==> src/rtl/daq_stream_pkg.sv <==
// rtl/daq_stream_pkg.sv - shared widths and helpers for the DAQ readout stream blocks
package daq_stream_pkg;

    localparam int DEF_DATA_WIDTH = 32;
    localparam int LOST_CNT_W     = 16;
    localparam int WORD_CNT_W     = 32;

    // Saturating increment for the lost-word counter; sticks at all-ones.
    function automatic logic [LOST_CNT_W-1:0] lost_cnt_inc(input logic [LOST_CNT_W-1:0] v);
        return (&v) ? v : v + 1'b1;
    endfunction

endpackage

==> src/rtl/arb_out_buffer_if.sv <==
// rtl/arb_out_buffer_if.sv - arbiter-side and FIFO-side stream signals of the output buffer
interface arb_out_buffer_if
    import daq_stream_pkg::*;
#(
    parameter int DATA_WIDTH = DEF_DATA_WIDTH
);

    logic                  IN_WRITE;
    logic [DATA_WIDTH-1:0] IN_DATA;
    logic                  IN_READY;
    logic                  OUT_WRITE;
    logic [DATA_WIDTH-1:0] OUT_DATA;
    logic                  OUT_FULL;
    logic                  OUT_NEAR_FULL;

    // Environment: arbiter writes in, external FIFO reports its fill state.
    modport master (
        output IN_WRITE, IN_DATA, OUT_FULL, OUT_NEAR_FULL,
        input  IN_READY, OUT_WRITE, OUT_DATA
    );

    // The buffer itself.
    modport slave (
        input  IN_WRITE, IN_DATA, OUT_FULL, OUT_NEAR_FULL,
        output IN_READY, OUT_WRITE, OUT_DATA
    );

endinterface

==> src/rtl/arb_out_buffer_ram.sv <==
// rtl/arb_out_buffer_ram.sv - DEPTH x DATA_WIDTH storage, one write port, one registered read port
module arb_out_buffer_ram #(
    parameter int DEPTH      = 16,
    parameter int DATA_WIDTH = 32
) (
    input  logic                     clk,
    input  logic                     wr_en,
    input  logic [$clog2(DEPTH)-1:0] wr_addr,
    input  logic [DATA_WIDTH-1:0]    wr_data,
    input  logic                     rd_en,
    input  logic [$clog2(DEPTH)-1:0] rd_addr,
    output logic [DATA_WIDTH-1:0]    rd_data
);

    logic [DATA_WIDTH-1:0] mem [DEPTH];
    logic [DATA_WIDTH-1:0] rd_data_q;

    // Write port; contents survive reset.
    always_ff @(posedge clk) begin
        if (wr_en) begin
            mem[wr_addr] <= wr_data;
        end
    end

    // Read port returns the old entry when the same address is written this edge.
    always_ff @(posedge clk) begin
        if (rd_en) begin
            rd_data_q <= mem[rd_addr];
        end
    end

    assign rd_data = rd_data_q;

endmodule

==> src/rtl/arb_out_buffer.sv <==
// rtl/arb_out_buffer.sv - elastic buffer between the round-robin arbiter and the readout FIFO
module arb_out_buffer
    import daq_stream_pkg::*;
#(
    parameter int DEPTH      = 16,
    parameter int MARGIN     = 2,
    parameter int DATA_WIDTH = DEF_DATA_WIDTH
) (
    input  logic                     BUS_CLK,
    input  logic                     BUS_RST_N,
    arb_out_buffer_if.slave          bus,
    input  logic                     CLR_CNT,
    output logic [$clog2(DEPTH):0]   LEVEL,
    output logic [WORD_CNT_W-1:0]    WORD_CNT,
    output logic [LOST_CNT_W-1:0]    LOST_CNT,
    output logic                     OVERFLOW
);

    localparam int AW = $clog2(DEPTH);
    typedef logic [AW:0] ptr_t;

    ptr_t                  wr_ptr_q, wr_ptr_d;
    ptr_t                  rd_ptr_q, rd_ptr_d;
    ptr_t                  level, level_d;
    logic                  pop, push, drop;
    logic                  out_write_q, out_write_d;
    logic                  in_ready_q, in_ready_d;
    logic                  data_seen_q, data_seen_d;
    logic [WORD_CNT_W-1:0] word_cnt_q, word_cnt_d;
    logic [LOST_CNT_W-1:0] lost_cnt_q, lost_cnt_d;
    logic                  overflow_q, overflow_d;
    logic [DATA_WIDTH-1:0] ram_rdata;

    // Occupancy and the per-cycle push/pop/drop decisions.
    always_comb begin
        level = wr_ptr_q - rd_ptr_q;
        pop   = (level != '0) && !bus.OUT_FULL;
        push  = bus.IN_WRITE && ((level < ptr_t'(DEPTH)) || pop);
        drop  = bus.IN_WRITE && !push;
    end

    // Next-state for pointers, registered outputs, ready and status counters.
    always_comb begin
        wr_ptr_d    = push ? wr_ptr_q + 1'b1 : wr_ptr_q;
        rd_ptr_d    = pop  ? rd_ptr_q + 1'b1 : rd_ptr_q;
        level_d     = wr_ptr_d - rd_ptr_d;
        out_write_d = pop;
        // OUT_DATA reads 0 until the RAM output register has been loaded once.
        data_seen_d = data_seen_q | pop;
        // Margin absorbs the one cycle the arbiter needs to see READY fall.
        in_ready_d  = !bus.OUT_NEAR_FULL && ((ptr_t'(DEPTH) - level_d) > ptr_t'(MARGIN));

        word_cnt_d  = out_write_q ? word_cnt_q + 1'b1 : word_cnt_q;
        lost_cnt_d  = drop ? lost_cnt_inc(lost_cnt_q) : lost_cnt_q;
        overflow_d  = overflow_q | drop;
        if (CLR_CNT) begin
            word_cnt_d = '0;
            lost_cnt_d = '0;
            overflow_d = 1'b0;
        end
    end

    // State registers; buffered words are discarded by clearing the pointers.
    always_ff @(posedge BUS_CLK) begin
        if (!BUS_RST_N) begin
            wr_ptr_q    <= '0;
            rd_ptr_q    <= '0;
            out_write_q <= 1'b0;
            in_ready_q  <= 1'b0;
            data_seen_q <= 1'b0;
            word_cnt_q  <= '0;
            lost_cnt_q  <= '0;
            overflow_q  <= 1'b0;
        end else begin
            wr_ptr_q    <= wr_ptr_d;
            rd_ptr_q    <= rd_ptr_d;
            out_write_q <= out_write_d;
            in_ready_q  <= in_ready_d;
            data_seen_q <= data_seen_d;
            word_cnt_q  <= word_cnt_d;
            lost_cnt_q  <= lost_cnt_d;
            overflow_q  <= overflow_d;
        end
    end

    arb_out_buffer_ram #(
        .DEPTH      (DEPTH),
        .DATA_WIDTH (DATA_WIDTH)
    ) u_ram (
        .clk     (BUS_CLK),
        .wr_en   (push),
        .wr_addr (wr_ptr_q[AW-1:0]),
        .wr_data (bus.IN_DATA),
        .rd_en   (pop),
        .rd_addr (rd_ptr_q[AW-1:0]),
        .rd_data (ram_rdata)
    );

    assign bus.IN_READY  = in_ready_q;
    assign bus.OUT_WRITE = out_write_q;
    assign bus.OUT_DATA  = data_seen_q ? ram_rdata : '0;
    assign LEVEL         = level;
    assign WORD_CNT      = word_cnt_q;
    assign LOST_CNT      = lost_cnt_q;
    assign OVERFLOW      = overflow_q;

endmodule

==> src/flat_wrapper.sv <==
// flat-port wrapper written by rule: the top's interface ports become plain ports
module arb_out_buffer_flat import daq_stream_pkg::*;
#(
    parameter int DEPTH      = 16,
    parameter int MARGIN     = 2,
    parameter int DATA_WIDTH = DEF_DATA_WIDTH
)
  (BUS_CLK, BUS_RST_N, CLR_CNT, LEVEL, WORD_CNT, LOST_CNT, OVERFLOW, bus_IN_WRITE, bus_IN_DATA, bus_OUT_FULL, bus_OUT_NEAR_FULL, bus_IN_READY, bus_OUT_WRITE, bus_OUT_DATA);
  arb_out_buffer_if #(.DATA_WIDTH(DATA_WIDTH)) bus_i ();
  input  logic BUS_CLK;
  input  logic BUS_RST_N;
  input  logic CLR_CNT;
  output logic [$clog2(DEPTH):0] LEVEL;
  output logic [WORD_CNT_W-1:0] WORD_CNT;
  output logic [LOST_CNT_W-1:0] LOST_CNT;
  output logic OVERFLOW;
  input wire logic [$bits(bus_i.IN_WRITE)-1:0] bus_IN_WRITE;
  input wire logic [$bits(bus_i.IN_DATA)-1:0] bus_IN_DATA;
  input wire logic [$bits(bus_i.OUT_FULL)-1:0] bus_OUT_FULL;
  input wire logic [$bits(bus_i.OUT_NEAR_FULL)-1:0] bus_OUT_NEAR_FULL;
  output wire logic [$bits(bus_i.IN_READY)-1:0] bus_IN_READY;
  output wire logic [$bits(bus_i.OUT_WRITE)-1:0] bus_OUT_WRITE;
  output wire logic [$bits(bus_i.OUT_DATA)-1:0] bus_OUT_DATA;
  assign bus_i.IN_WRITE = bus_IN_WRITE;
  assign bus_i.IN_DATA = bus_IN_DATA;
  assign bus_i.OUT_FULL = bus_OUT_FULL;
  assign bus_i.OUT_NEAR_FULL = bus_OUT_NEAR_FULL;
  assign bus_IN_READY = bus_i.IN_READY;
  assign bus_OUT_WRITE = bus_i.OUT_WRITE;
  assign bus_OUT_DATA = bus_i.OUT_DATA;
  arb_out_buffer #(.DEPTH(DEPTH), .MARGIN(MARGIN), .DATA_WIDTH(DATA_WIDTH)) u_core (.BUS_CLK(BUS_CLK), .BUS_RST_N(BUS_RST_N), .bus(bus_i), .CLR_CNT(CLR_CNT), .LEVEL(LEVEL), .WORD_CNT(WORD_CNT), .LOST_CNT(LOST_CNT), .OVERFLOW(OVERFLOW));
endmodule
==> config.mk <==
export PLATFORM = ihp-sg13g2
export DESIGN_NAME = arb_out_buffer_flat
export DESIGN_NICKNAME = d
export VERILOG_FILES = /design/src/rtl/daq_stream_pkg.sv /design/src/rtl/arb_out_buffer_if.sv /design/src/rtl/arb_out_buffer_ram.sv /design/src/rtl/arb_out_buffer.sv /design/src/flat_wrapper.sv
export SDC_FILE = /design/constraint.sdc
export NUM_CORES = 1
export LEC_CHECK = 0
export BUFFER_PORTS_ARGS = -buffer_cell sg13g2_buf_4
export CAP_MARGIN = 20
export CELL_PAD_IN_SITES_DETAIL_PLACEMENT = 1
export CELL_PAD_IN_SITES_GLOBAL_PLACEMENT = 1
export CORE_UTILIZATION = 25
export CTS_CLUSTER_SIZE = 5
export DETAILED_ROUTE_END_ITERATION = 7
export PLACE_DENSITY_LB_ADDON = 0.3
export SYNTH_ARGS = -nofsm -noshare
export SYNTH_HDL_FRONTEND = slang
export SYNTH_SLANG_ARGS = --single-unit
==> constraint.sdc <==
create_clock -name BUS_CLK -period 2.47 [get_ports BUS_CLK]
set_input_delay 0.247 -clock BUS_CLK [delete_from_list [all_inputs] [get_ports BUS_CLK]]
set_output_delay 0.247 -clock BUS_CLK [all_outputs]
set_load 0.03 [all_outputs]
==> metrics, run 1 <==
initial antenna violation count 1; Via density 5.91; Fillers 13400; peak supply drop 5.64 mV; Slew HR 0.817; Tightest Hold Check Type primary input to register; Tcrit/Tclk final 0.947; slowest stage delay, CP 0.33 ns; DRT Pass-1 Iters 5; initial drt markers 710; Vias 17700; die area 0.240 sq mm; maximum clock rate 427 MHz; most instantiated library cell after synthesis dfrbpq_1; mux cell area share after synthesis 0.299; largest net degree at the start of global routing 17; dpl cells 2777; total grt overflow 0; # DRC 0; CTS tree built; average cell area after synthesis 25.7 sq um; routed len/inst 38.6 um; largest family of logic cells by synthesized area multiplexers; area of the multi-input gates 0.0201 sq mm; Comb power frac 0.137; share of post-route cells with drive strength above 1 0.131; area grow syn2layout 29.6%; total clock sinks 606; placed wire-length estimate 84300 um; # port buffers 125; Worst Slack Setup Final 0.130 ns; drt total wl 116000 um; Detail Route Antenna Nets 0; XOR/XNOR Fraction of Synth Area 0.0188; final hold vios 0; Ant. Diodes 0; Skew-Pair Late Insertion Delay 0.42 ns; final total power 35100 uW; Tot GR Track Use 0.0623; crit start category register; Clk pin slew, worst setup/hold paths 0.02 ns; Area contributors post-synth dfrbpq_1 57%, mux2_1 20%, mux4_1 10%; failing checks fanout limit; I/O Pins 126; Initial Utilization 0.253; max_cap viols 0; synth unique cells 36; CP Class register to register; Post-synth top flop dfrbpq_1; CTS Buf Count 171; PD cells 524 mW/mm^2; FP Rows 119; RSZ-0062 raised after global routing yes; Mapped Cells 2015; Simple-Gate Fraction of Synth Area 0.0518; Pleak 8.88 uW; Reg area 0.0297 sq mm; final setup fails 0; Pins Over Slew Limit 0; # Taps 0; CP Capture Type register; Clock Tree Buf Depth 4; worst-margin pin slew 0.458 ns; die height 490 um; Ys Warns 1; Setup WS pre-CTS -0.00797 ns; Worst Path Required 2.71 ns; area leader, netlist dfrbpq_1; number of global-route vias before repair 20100; worst path arrival time 2.58 ns; status complete, but fails checks; commonest cells in the netlist 606 x dfrbpq_1, 565 x mux2_1, 207 x buf_1; P_int 28500 uW; Cell Count, Final, Fillers Out 2995; Hold WS 0.188 ns; die width 490 um; post-synthesis compound-gate area fraction 0.0193; Slowest-stage cell, CP a221oi_1; Clock Skews 0.0305 ns; post-synth top area share 0.574; Synth Cell Area 0.0517 sq mm; Design Area, Final 0.0670 sq mm; sequential cell fraction of total power 0.452; core area 0.204 sq mm; Max FO, Critical Path 8; fin crit period 2.34 ns; switching power 6600 uW; max-fanout violation count 1; Clk pwr share 0.411; flops & latches, synth 606; worst-path cell chain nand2b_1, a221oi_1, or4_1, nand4_1, buf_4, a21o_1, mux2_1, a21o_1, nand3_1, a22oi_1, nand3_1, a221oi_1; sequential fraction of the synthesis area 0.574; placed cell area 0.0584 sq mm; GPL Wtd Cong 0.463; Final nets 3027; first-pass GRT wire length 170000 um; Root Driver buf_16; # H-tree levels 5; switch share 0.188
## cell usage in the layout, fill, tap and decap left out, types with 2 or more instances in the layout
| cell | n |
|---|---|
| dfrbpq_1 | 606 |
| tiehi | 606 |
| mux2_1 | 564 |
| buf_1 | 192 |
| buf_16 | 177 |
| buf_4 | 141 |
| mux4_1 | 137 |
| nor2_1 | 81 |
| and2_1 | 53 |
| buf_2 | 53 |
| nand2_1 | 52 |
| xnor2_1 | 36 |
| dlygate4sd3_1 | 32 |
| xor2_1 | 31 |
| nand3_1 | 28 |
| a221oi_1 | 25 |
| o21ai_1 | 24 |
| inv_1 | 19 |
| nand2b_1 | 17 |
| nand4_1 | 16 |
| a21o_1 | 14 |
| a21oi_1 | 14 |
| nor3_1 | 11 |
| and4_1 | 11 |
| buf_8 | 9 |
| nor2b_1 | 8 |
| and3_1 | 8 |
| a22oi_1 | 8 |
| nor4_1 | 4 |
| nor2_2 | 3 |
| or2_1 | 3 |
| nor2b_2 | 2 |
| or4_1 | 2 |
| a21oi_2 | 2 |
| or3_1 | 2 |
## worst max-delay path, delay by kind of cell, from the launching register on
family / cells / cell delay (ns)
flops: 1 / 0.21
compound gates: 5 / 0.98
simple gates: 5 / 0.71
mux: 1 / 0.17
buf+inv: 1 / 0.13
## sequential cells by signal, indices dropped and copies added, names as in the netlist
signal,cells
u_core.bus.OUT_WRITE,1
u_core.LOST_CNT,16
u_core.u_ram.mem,512
u_core.wr_ptr_q,5
u_core.WORD_CNT,32
u_core.bus.IN_READY,1
u_core.data_seen_q,1
u_core.OVERFLOW,1
u_core.u_ram.rd_data,32
u_core.rd_ptr_q,5
## logic make-up (layout without fill, tap and decap cells)
group                     count (synthesis)  in the layout
muxes                                   702            702
other                                     1            606
DFF                                     606            606
and+or+nand+nor                         303            303
xor gates and xnor gates                 67             67
AOI/OAI and AO/OA                        87             87
buffers and inverters                   249            624
## power by group through the flow
stage | clock (uW) | sequential (uW) | combinational (uW)
global placement | 0 | 16000 | 4750
detailed placement | 0 | 16000 | 4790
global route | 15100 | 16000 | 5220
floorplan | 0 | 15700 | 3600
CTS | 14600 | 15900 | 4870
finish | 14400 | 15900 | 4800
## metrics by stage
step,setup TNS [ns],util
2_1_floorplan,0,-
3_3_place_gp,0,0.286
3_5_place_dp,-0.00797,0.286
4_1_cts,0,0.327
5_1_grt,-0.0962,0.328
6_report,0,0.328
## metal layers
layer / GRT usage / routed length [um] / up-vias
Metal1: - / - / 9255
Metal2: 0.152 / 63800 / 8313
Metal3: 0.101 / 51200 / 126
Metal4: 0.000171 / 686 / 2
Metal5: 0 / 14 / -
## final timing paths
check                                          from                                end  slack, ns  cells past startpoint
setup / recovery      u_core.rd_ptr_q[1]$_SDFF_PN0_     u_core.bus.IN_READY$_SDFF_PN0_       0.13                     12
hold / removal                              CLR_CNT         u_core.OVERFLOW$_SDFF_PP0_       0.19                      3
setup reg to reg      u_core.rd_ptr_q[1]$_SDFF_PN0_     u_core.bus.IN_READY$_SDFF_PN0_       0.13                     12
hold reg to reg   u_core.u_ram.rd_data[4]$_DFFE_PP_  u_core.u_ram.rd_data[4]$_DFFE_PP_       0.28                      2
## timing repair
item	CTS	global route
hold endpoints to repair	58	9
setup endpoints to repair	1	87
gates resized for setup	1	3
setup buffers	0	7
hold buffers	28	4
pin swaps	0	9
## area by class of cell
| cell class | instances | area share |
|---|---|---|
| clock buffers | 178 | 0.120 |
| clock inverters | 1 | 0.0000812 |
| inverters | 19 | 0.00157 |
| multi-input cells | 1159 | 0.300 |
| flip-flops and latches | 606 | 0.443 |
| tie cells | 606 | 0.0656 |
| repair buffers | 426 | 0.0691 |
Power figures use the tool's default switching activity.
==> inputs of run 2 (changes only) <==
--- a/config.mk
+++ b/config.mk
@@ -9,10 +9,12 @@
 export CAP_MARGIN = 20
 export CELL_PAD_IN_SITES_DETAIL_PLACEMENT = 1
 export CELL_PAD_IN_SITES_GLOBAL_PLACEMENT = 1
+export CORE_MARGIN = 30
 export CORE_UTILIZATION = 25
 export CTS_CLUSTER_SIZE = 5
 export DETAILED_ROUTE_END_ITERATION = 7
-export PLACE_DENSITY_LB_ADDON = 0.3
+export HOLD_SLACK_MARGIN = 0.03
+export PLACE_DENSITY_LB_ADDON = 0.2
 export SYNTH_ARGS = -nofsm -noshare
 export SYNTH_HDL_FRONTEND = slang
 export SYNTH_SLANG_ARGS = --single-unit
==> run 2 against run 1 <==
Compared with the run above: the flow still finishes with violations (fanout limit); register-to-register slack better by 0.02 ns; setup slack better by 0.021 ns; utilization down 0.27 points; highest routed layer unchanged.
==> metrics, run 2 (same netlist as run 1, synthesis figures left out) <==
status complete, but fails checks; failing checks fanout limit; fin crit period 2.32 ns (-0.0211 ns); worst-margin pin slew 0.562 ns (+0.104 ns); crit start category register; Worst path most repeated cell buf_1; Reg with most FFs u_core.u_ram.mem; final setup fails 0 (unchanged); Pleak 8.99 uW (+1.2%); share of post-route cells with drive strength above 1 0.133 (+0.00269); Hold WS 0.163 ns (-0.0241 ns); most frequent cells in the layout 606 x dfrbpq_1, 606 x tiehi, 565 x mux2_1; total clock sinks 606 (unchanged); setup TNS 0 ns (unchanged); Cell Count, Final, Fillers Out 3003 (+0.27%); Clock Skews 0.0111 ns (-0.0195 ns); placed wire-length estimate 85000 um (+0.81%); sequential cell fraction of total power 0.452 (about the same); Root Driver buf_16; drt total wl 117000 um (+0.84%); Clk pin slew, worst setup/hold paths 0.02 ns (about the same); GPL Wtd Cong 0.491 (+6.0%); area grow syn2layout 29.7%; switch share 0.187 (-0.000588); Clk pwr share 0.411 (about the same); Tightest Hold Check Type primary input to register; Metal4 WL 1010 um (+47%); max reg flops 512 (unchanged); Comb power frac 0.137 (about the same); Slowest-stage cell, CP buf_1; worst path arrival time 2.60 ns (+0.02 ns); max_cap viols 0 (unchanged); # H-tree levels 5 (unchanged); # Taps 0 (unchanged); core area 0.206 sq mm (+0.95%); largest net degree at the start of global routing 17 (unchanged); CTS Buf Count 171 (unchanged); routed len/inst 38.9 um (+0.57%); Reg area 0.0297 sq mm (unchanged); DRT Pass-1 Iters 4 (-1); # DRC 0 (unchanged); Fillers 13600 (+1.3%); initial drt markers 565 (-20%); # port buffers 125 (unchanged); Slew HR 0.776 (-0.0416); die area 0.265 sq mm (+10%); WL Metal3 52400 um (+2.4%); Tcrit/Tclk final 0.939 (-0.00854); P_int 28500 uW (about the same); die height 515 um (+5.1%); R2R cell count 8 (-4); switching power 6580 uW (-0.34%); fin util 0.325 (-0.00268); Tot GR Track Use 0.0565 (-0.00575); dpl cells 2783 (+0.22%); slowest stage delay, CP 0.41 ns (+0.08 ns); Worst Path Required 2.75 ns (+0.04 ns); CP Capture Type register; Final nets 3034 (+0.23%); Detail Route Antenna Nets 0 (unchanged); peak supply drop 8.07 mV (+43%); area of the multi-input gates 0.0201 sq mm (about the same); CP Class register to register; number of global-route vias before repair 20000 (-0.35%); initial antenna violation count 0 (-1); Clock Tree Buf Depth 4 (unchanged); highest routed metal layer Metal5; maximum clock rate 431 MHz (+0.91%); Skew-Pair Late Insertion Delay 0.40 ns (-0.02 ns); PD cells 523 mW/mm^2 (-0.15%); CTS tree built; die width 515 um (+5.1%); FP Rows 120 (+0.84%); Metal2 WL 63300 um (-0.86%); Initial Utilization 0.251 (-0.00237); first-pass GRT wire length 169000 um (-0.39%); I/O Pins 126 (unchanged); Vias 17500 (-0.98%); worst-path cell chain buf_1, buf_1, buf_1, buf_1, buf_1, mux4_1, mux4_1, mux2_1; final hold vios 0 (unchanged); Pins Over Slew Limit 0 (unchanged); max-fanout violation count 1 (unchanged); Via density 5.84 (-1.2%); Max FO, Critical Path 8 (unchanged); WHS Path Cells 3 (unchanged); total grt overflow 0 (unchanged)
run 2: changes by cell type in the layout (fill, tap and decap cells not counted), moves of 2 or more:
cell	change
buf_2	+6
buf_8	-4
buf_1	-7
buf_4	+10
dlygate4sd3_1	+2
run 2: power by group through the flow:
stage          logic (uW)  clock network [uW]  registers [uW]
6_report             4820               14400           15900
4_1_cts              4930               14600           15900
3_3_place_gp         4850                   0           15900
2_1_floorplan        3600                   0           15700
3_5_place_dp         4860                   0           16000
5_1_grt              5270               15000           16000
run 2: final cells by class:
class / count / area share
sequential: 606 / 0.443
antenna: 1 / 0.0000811
clock inverter: 1 / 0.0000811
tie: 606 / 0.0656
timing repair buffer: 433 / 0.0703
inverter: 19 / 0.00157
clock buffer: 178 / 0.120
multi-input combinational: 1159 / 0.300
run 2: repair_timing:
action | 4_1_cts | 5_1_grt
gates resized for setup | 1 | 2
endpoints found under the setup margin | 2 | 25
setup buffers | 0 | 6
gates cloned | 0 | 0
hold endpoints to repair | 67 | 0
pin swaps | 0 | 5
hold buffers | 34 | 0
run 2: stage by stage:
| stage | setup slack [ns] | cell area [sq um] | total power (uW) |
|---|---|---|---|
| 5_1_grt | -0.0342 | 67100 | 36300 |
| 4_1_cts | 0.0325 | 67000 | 35400 |
| 2_1_floorplan | 0.0933 | 56100 | 19300 |
| 3_3_place_gp | 0.0403 | 58400 | 20800 |
| 3_5_place_dp | -0.0132 | 58400 | 20900 |
| 6_report | 0.151 | 67100 | 35100 |
run 2: worst paths after layout:
check	from	endpoint	slack, ns
worst min-delay path	CLR_CNT	u_core.LOST_CNT[13]$_SDFFE_PP0P_	0.16
worst min register to register	u_core.u_ram.rd_data[7]$_DFFE_PP_	u_core.u_ram.rd_data[7]$_DFFE_PP_	0.28
worst max-delay path	u_core.rd_ptr_q[0]$_SDFF_PN0_	u_core.u_ram.rd_data[15]$_DFFE_PP_	0.15
worst max register to register	u_core.rd_ptr_q[0]$_SDFF_PN0_	u_core.u_ram.rd_data[15]$_DFFE_PP_	0.15
run 2: critical path: cells and delay by family (launching register included):
kind | cells | cell delay (ns)
buffers and inverters | 5 | 1.36
multiplexers | 3 | 0.66
flip-flops | 1 | 0.19
run 2: layer usage:
| metal | global-route usage | vias to the layer above |
|---|---|---|
| Metal3 | 0.0932 | 112 |
| Metal5 | 0 | - |
| Metal4 | 0.0000311 | 2 |
| Metal2 | 0.137 | 8135 |
| Metal1 | - | 9274 |
==> inputs of run 3 (changes only) <==
--- a/config.mk
+++ b/config.mk
@@ -5,7 +5,6 @@
 export SDC_FILE = /design/constraint.sdc
 export NUM_CORES = 1
 export LEC_CHECK = 0
-export BUFFER_PORTS_ARGS = -buffer_cell sg13g2_buf_4
 export CAP_MARGIN = 20
 export CELL_PAD_IN_SITES_DETAIL_PLACEMENT = 1
 export CELL_PAD_IN_SITES_GLOBAL_PLACEMENT = 1
@@ -13,8 +12,10 @@
 export CORE_UTILIZATION = 25
 export CTS_CLUSTER_SIZE = 5
 export DETAILED_ROUTE_END_ITERATION = 7
+export DONT_BUFFER_PORTS = 1
 export HOLD_SLACK_MARGIN = 0.03
 export PLACE_DENSITY_LB_ADDON = 0.2
+export RECOVER_POWER = 25
 export SYNTH_ARGS = -nofsm -noshare
 export SYNTH_HDL_FRONTEND = slang
 export SYNTH_SLANG_ARGS = --single-unit
==> run 3 against run 2 <==
Compared with the run above: the flow still finishes with violations (fanout limit); first-iteration DRC count shrank 0.18%; die area is the same; non-clock buffer count shrank 100; hold slack lost 0.011 ns; flip-flop and latch count is the same; via count shrank 0.93%; critical path type unchanged; largest cell class unchanged.
==> metrics, run 3 (same netlist as run 1, synthesis figures left out) <==
status complete, but fails checks; failing checks fanout limit; total clock sinks 606 (unchanged); Clk pin slew, worst setup/hold paths 0.02 ns (about the same); CTS Buf Count 171 (unchanged); max_cap viols 0 (unchanged); total grt overflow 0 (unchanged); Comb power frac 0.134 (-0.003); crit start category register; R2R Setup Slk 0.15 ns (about the same); Slew HR 0.735 (-0.0404); Tcrit/Tclk final 0.938 (-0.000998); initial drt markers 564 (-0.18%); GPL Wtd Cong 0.491 (unchanged); most frequent cells in the layout 606 x dfrbpq_1, 606 x tiehi, 565 x mux2_1; r2r startpoint u_core.WORD_CNT[1]$_SDFFE_PP0P_; FF-to-FF End u_core.WORD_CNT[31]$_SDFFE_PP0P_; placed wire-length estimate 83600 um (-1.6%); Max FO, Critical Path 5 (-3); FP Rows 120 (unchanged); final setup fails 0 (unchanged); drt total wl 118000 um (+0.73%); final hold vios 0 (unchanged); Final nets 2934 (-3.3%); slowest stage delay, CP 0.24 ns (-0.17 ns); max reg flops 512 (unchanged); Crit path depth 12 (+4); die width 515 um (unchanged); fin crit period 2.32 ns (-0.00247 ns); worst-margin pin slew 0.663 ns (+0.101 ns); Tightest Hold Check Type primary input to register; initial antenna violation count 3 (+3); Clock Skews 0.0115 ns (+0.000408 ns); Reg area 0.0297 sq mm (unchanged); die height 515 um (unchanged); largest net degree at the start of global routing 17 (unchanged); Vias 17400 (-0.93%); Detail Route Antenna Nets 0 (unchanged); DRT Pass-1 Iters 4 (unchanged); crit path from u_core.WORD_CNT[1]$_SDFFE_PP0P_; die area 0.265 sq mm (unchanged); fin util 0.317 (-0.00817); P_int 28400 uW (-0.52%); I/O Pins 126 (unchanged); Skew-Pair Late Insertion Delay 0.40 ns (about the same); area grow syn2layout 26.5%; Clock Tree Buf Depth 4 (unchanged); # H-tree levels 5 (unchanged); Worst Path Required 2.75 ns (about the same); core area 0.206 sq mm (unchanged); # Taps 0 (unchanged); Pins Over Slew Limit 0 (unchanged); Initial Utilization 0.251 (unchanged); min-delay src bus_IN_WRITE; Clk pwr share 0.413 (+0.002); max-fanout violation count 1 (unchanged); switching power 6580 uW (about the same); CP Capture Type register; Fillers 13600 (-0.037%); share of post-route cells with drive strength above 1 0.0906 (-0.0426); Pleak 9.08 uW (+1.1%); maximum clock rate 432 MHz (+0.11%); Buf/Inv on CP 1 (-4); PD cells 534 mW/mm^2 (+2.1%); CP Class register to register; Ant. Diodes 0 (-1); peak supply drop 6.13 mV (-24%); sequential cell fraction of total power 0.453 (about the same); routed len/inst 40.5 um (+4.2%); CTS tree built; Slowest-stage cell, CP and4_1; # DRC 0 (unchanged); R2R cell count 12 (+4); crit path to u_core.WORD_CNT[31]$_SDFFE_PP0P_; switch share 0.188 (+0.000801); worst path arrival time 2.60 ns (about the same); Root Driver buf_16; Reg with most FFs u_core.u_ram.mem; worst-path cell chain and4_1, and3_1, and4_1, nand4_1, buf_2, nor4_2, and4_1, nand4_1, nor2_2, nand4_1, xor2_1, nor2_2; # port buffers 0 (-100%); Via density 5.98 (+2.5%); area of the multi-input gates 0.0201 sq mm (unchanged); first-pass GRT wire length 167000 um (-1.3%); number of global-route vias before repair 19500 (-2.8%); Tot GR Track Use 0.0561 (-0.000398); Hold WS 0.152 ns (-0.0114 ns); Largest delay share family, worst path simple AND/OR/NAND/NOR gates
[run 3: cell types whose count changed in the layout (fill, tap and decap cells not counted)]
| cell | delta |
|---|---|
| antennanp | -1 |
| buf_1 | +36 |
| buf_2 | -6 |
| buf_4 | -131 |
| dlygate4sd3_1 | +1 |
[run 3: worst min path at each step]
stage                                          to  slack, ns  depth (start not counted)
2_1_floorplan  u_core.u_ram.rd_data[22]$_DFFE_PP_       0.26                          2
3_3_place_gp    u_core.u_ram.rd_data[2]$_DFFE_PP_       0.28                          2
3_5_place_dp    u_core.u_ram.rd_data[2]$_DFFE_PP_       0.28                          2
4_1_cts          u_core.LOST_CNT[14]$_SDFFE_PP0P_       0.08                          4
5_1_grt                u_core.OVERFLOW$_SDFF_PP0_       0.10                          3
6_report         u_core.LOST_CNT[14]$_SDFFE_PP0P_       0.15                          4
[run 3: layer usage]
metal	share of wire	wire [um]	global-route usage
Metal5	0.00012	14	0
Metal4	0.0070	818	0.000482
Metal3	0.45	52700	0.0926
Metal2	0.54	64000	0.135
[run 3: timing repair]
action / in CTS / in global routing
setup endpoints to repair: 11 / 301
gates resized for setup: 1 / 9
pin swaps: 1 / 5
setup buffers: 2 / 14
hold buffers: 35 / 0
hold endpoints to repair: 528 / 0
[run 3: final cells by class]
cell class / count / share of cell area
Sequential cell: 606 / 0.454
Timing Repair Buffer: 333 / 0.0465
Tie cell: 606 / 0.0672
Inverter: 19 / 0.00161
Clock inverter: 1 / 0.0000832
Multi-Input combinational cell: 1159 / 0.308
Clock buffer: 178 / 0.123
[run 3: worst min-delay path, delay by kind of cell]
family                 cells  cell delay (ns)
AOI/OAI and AO/OA          2             0.16
buffers and inverters      1             0.06
and+or+nand+nor            1             0.04
[run 3: through the flow]
step | cell area (sq um) | setup WS (ns) | total power (uW) | TNS [ns] | instances
floorplan | 56100 | 0.0933 | 19300 | 0 | 2620
global route | 65400 | -0.0126 | 36100 | -0.0264 | 2902
CTS | 64800 | 0.0184 | 35200 | 0 | 2820
global placement | 56100 | 0.0239 | 20500 | 0 | 2604
finish | 65400 | 0.153 | 35000 | 0 | 2902
detailed placement | 56100 | -0.0168 | 20600 | -0.0309 | 2604
[run 3: power groups by stage]
stage	Combinational [uW]	Clock (uW)	Sequential [uW]
2_1_floorplan	3600	0	15700
3_3_place_gp	4550	0	15900
3_5_place_dp	4570	0	16000
4_1_cts	4730	14600	15900
5_1_grt	5110	15100	16000
6_report	4670	14400	15900
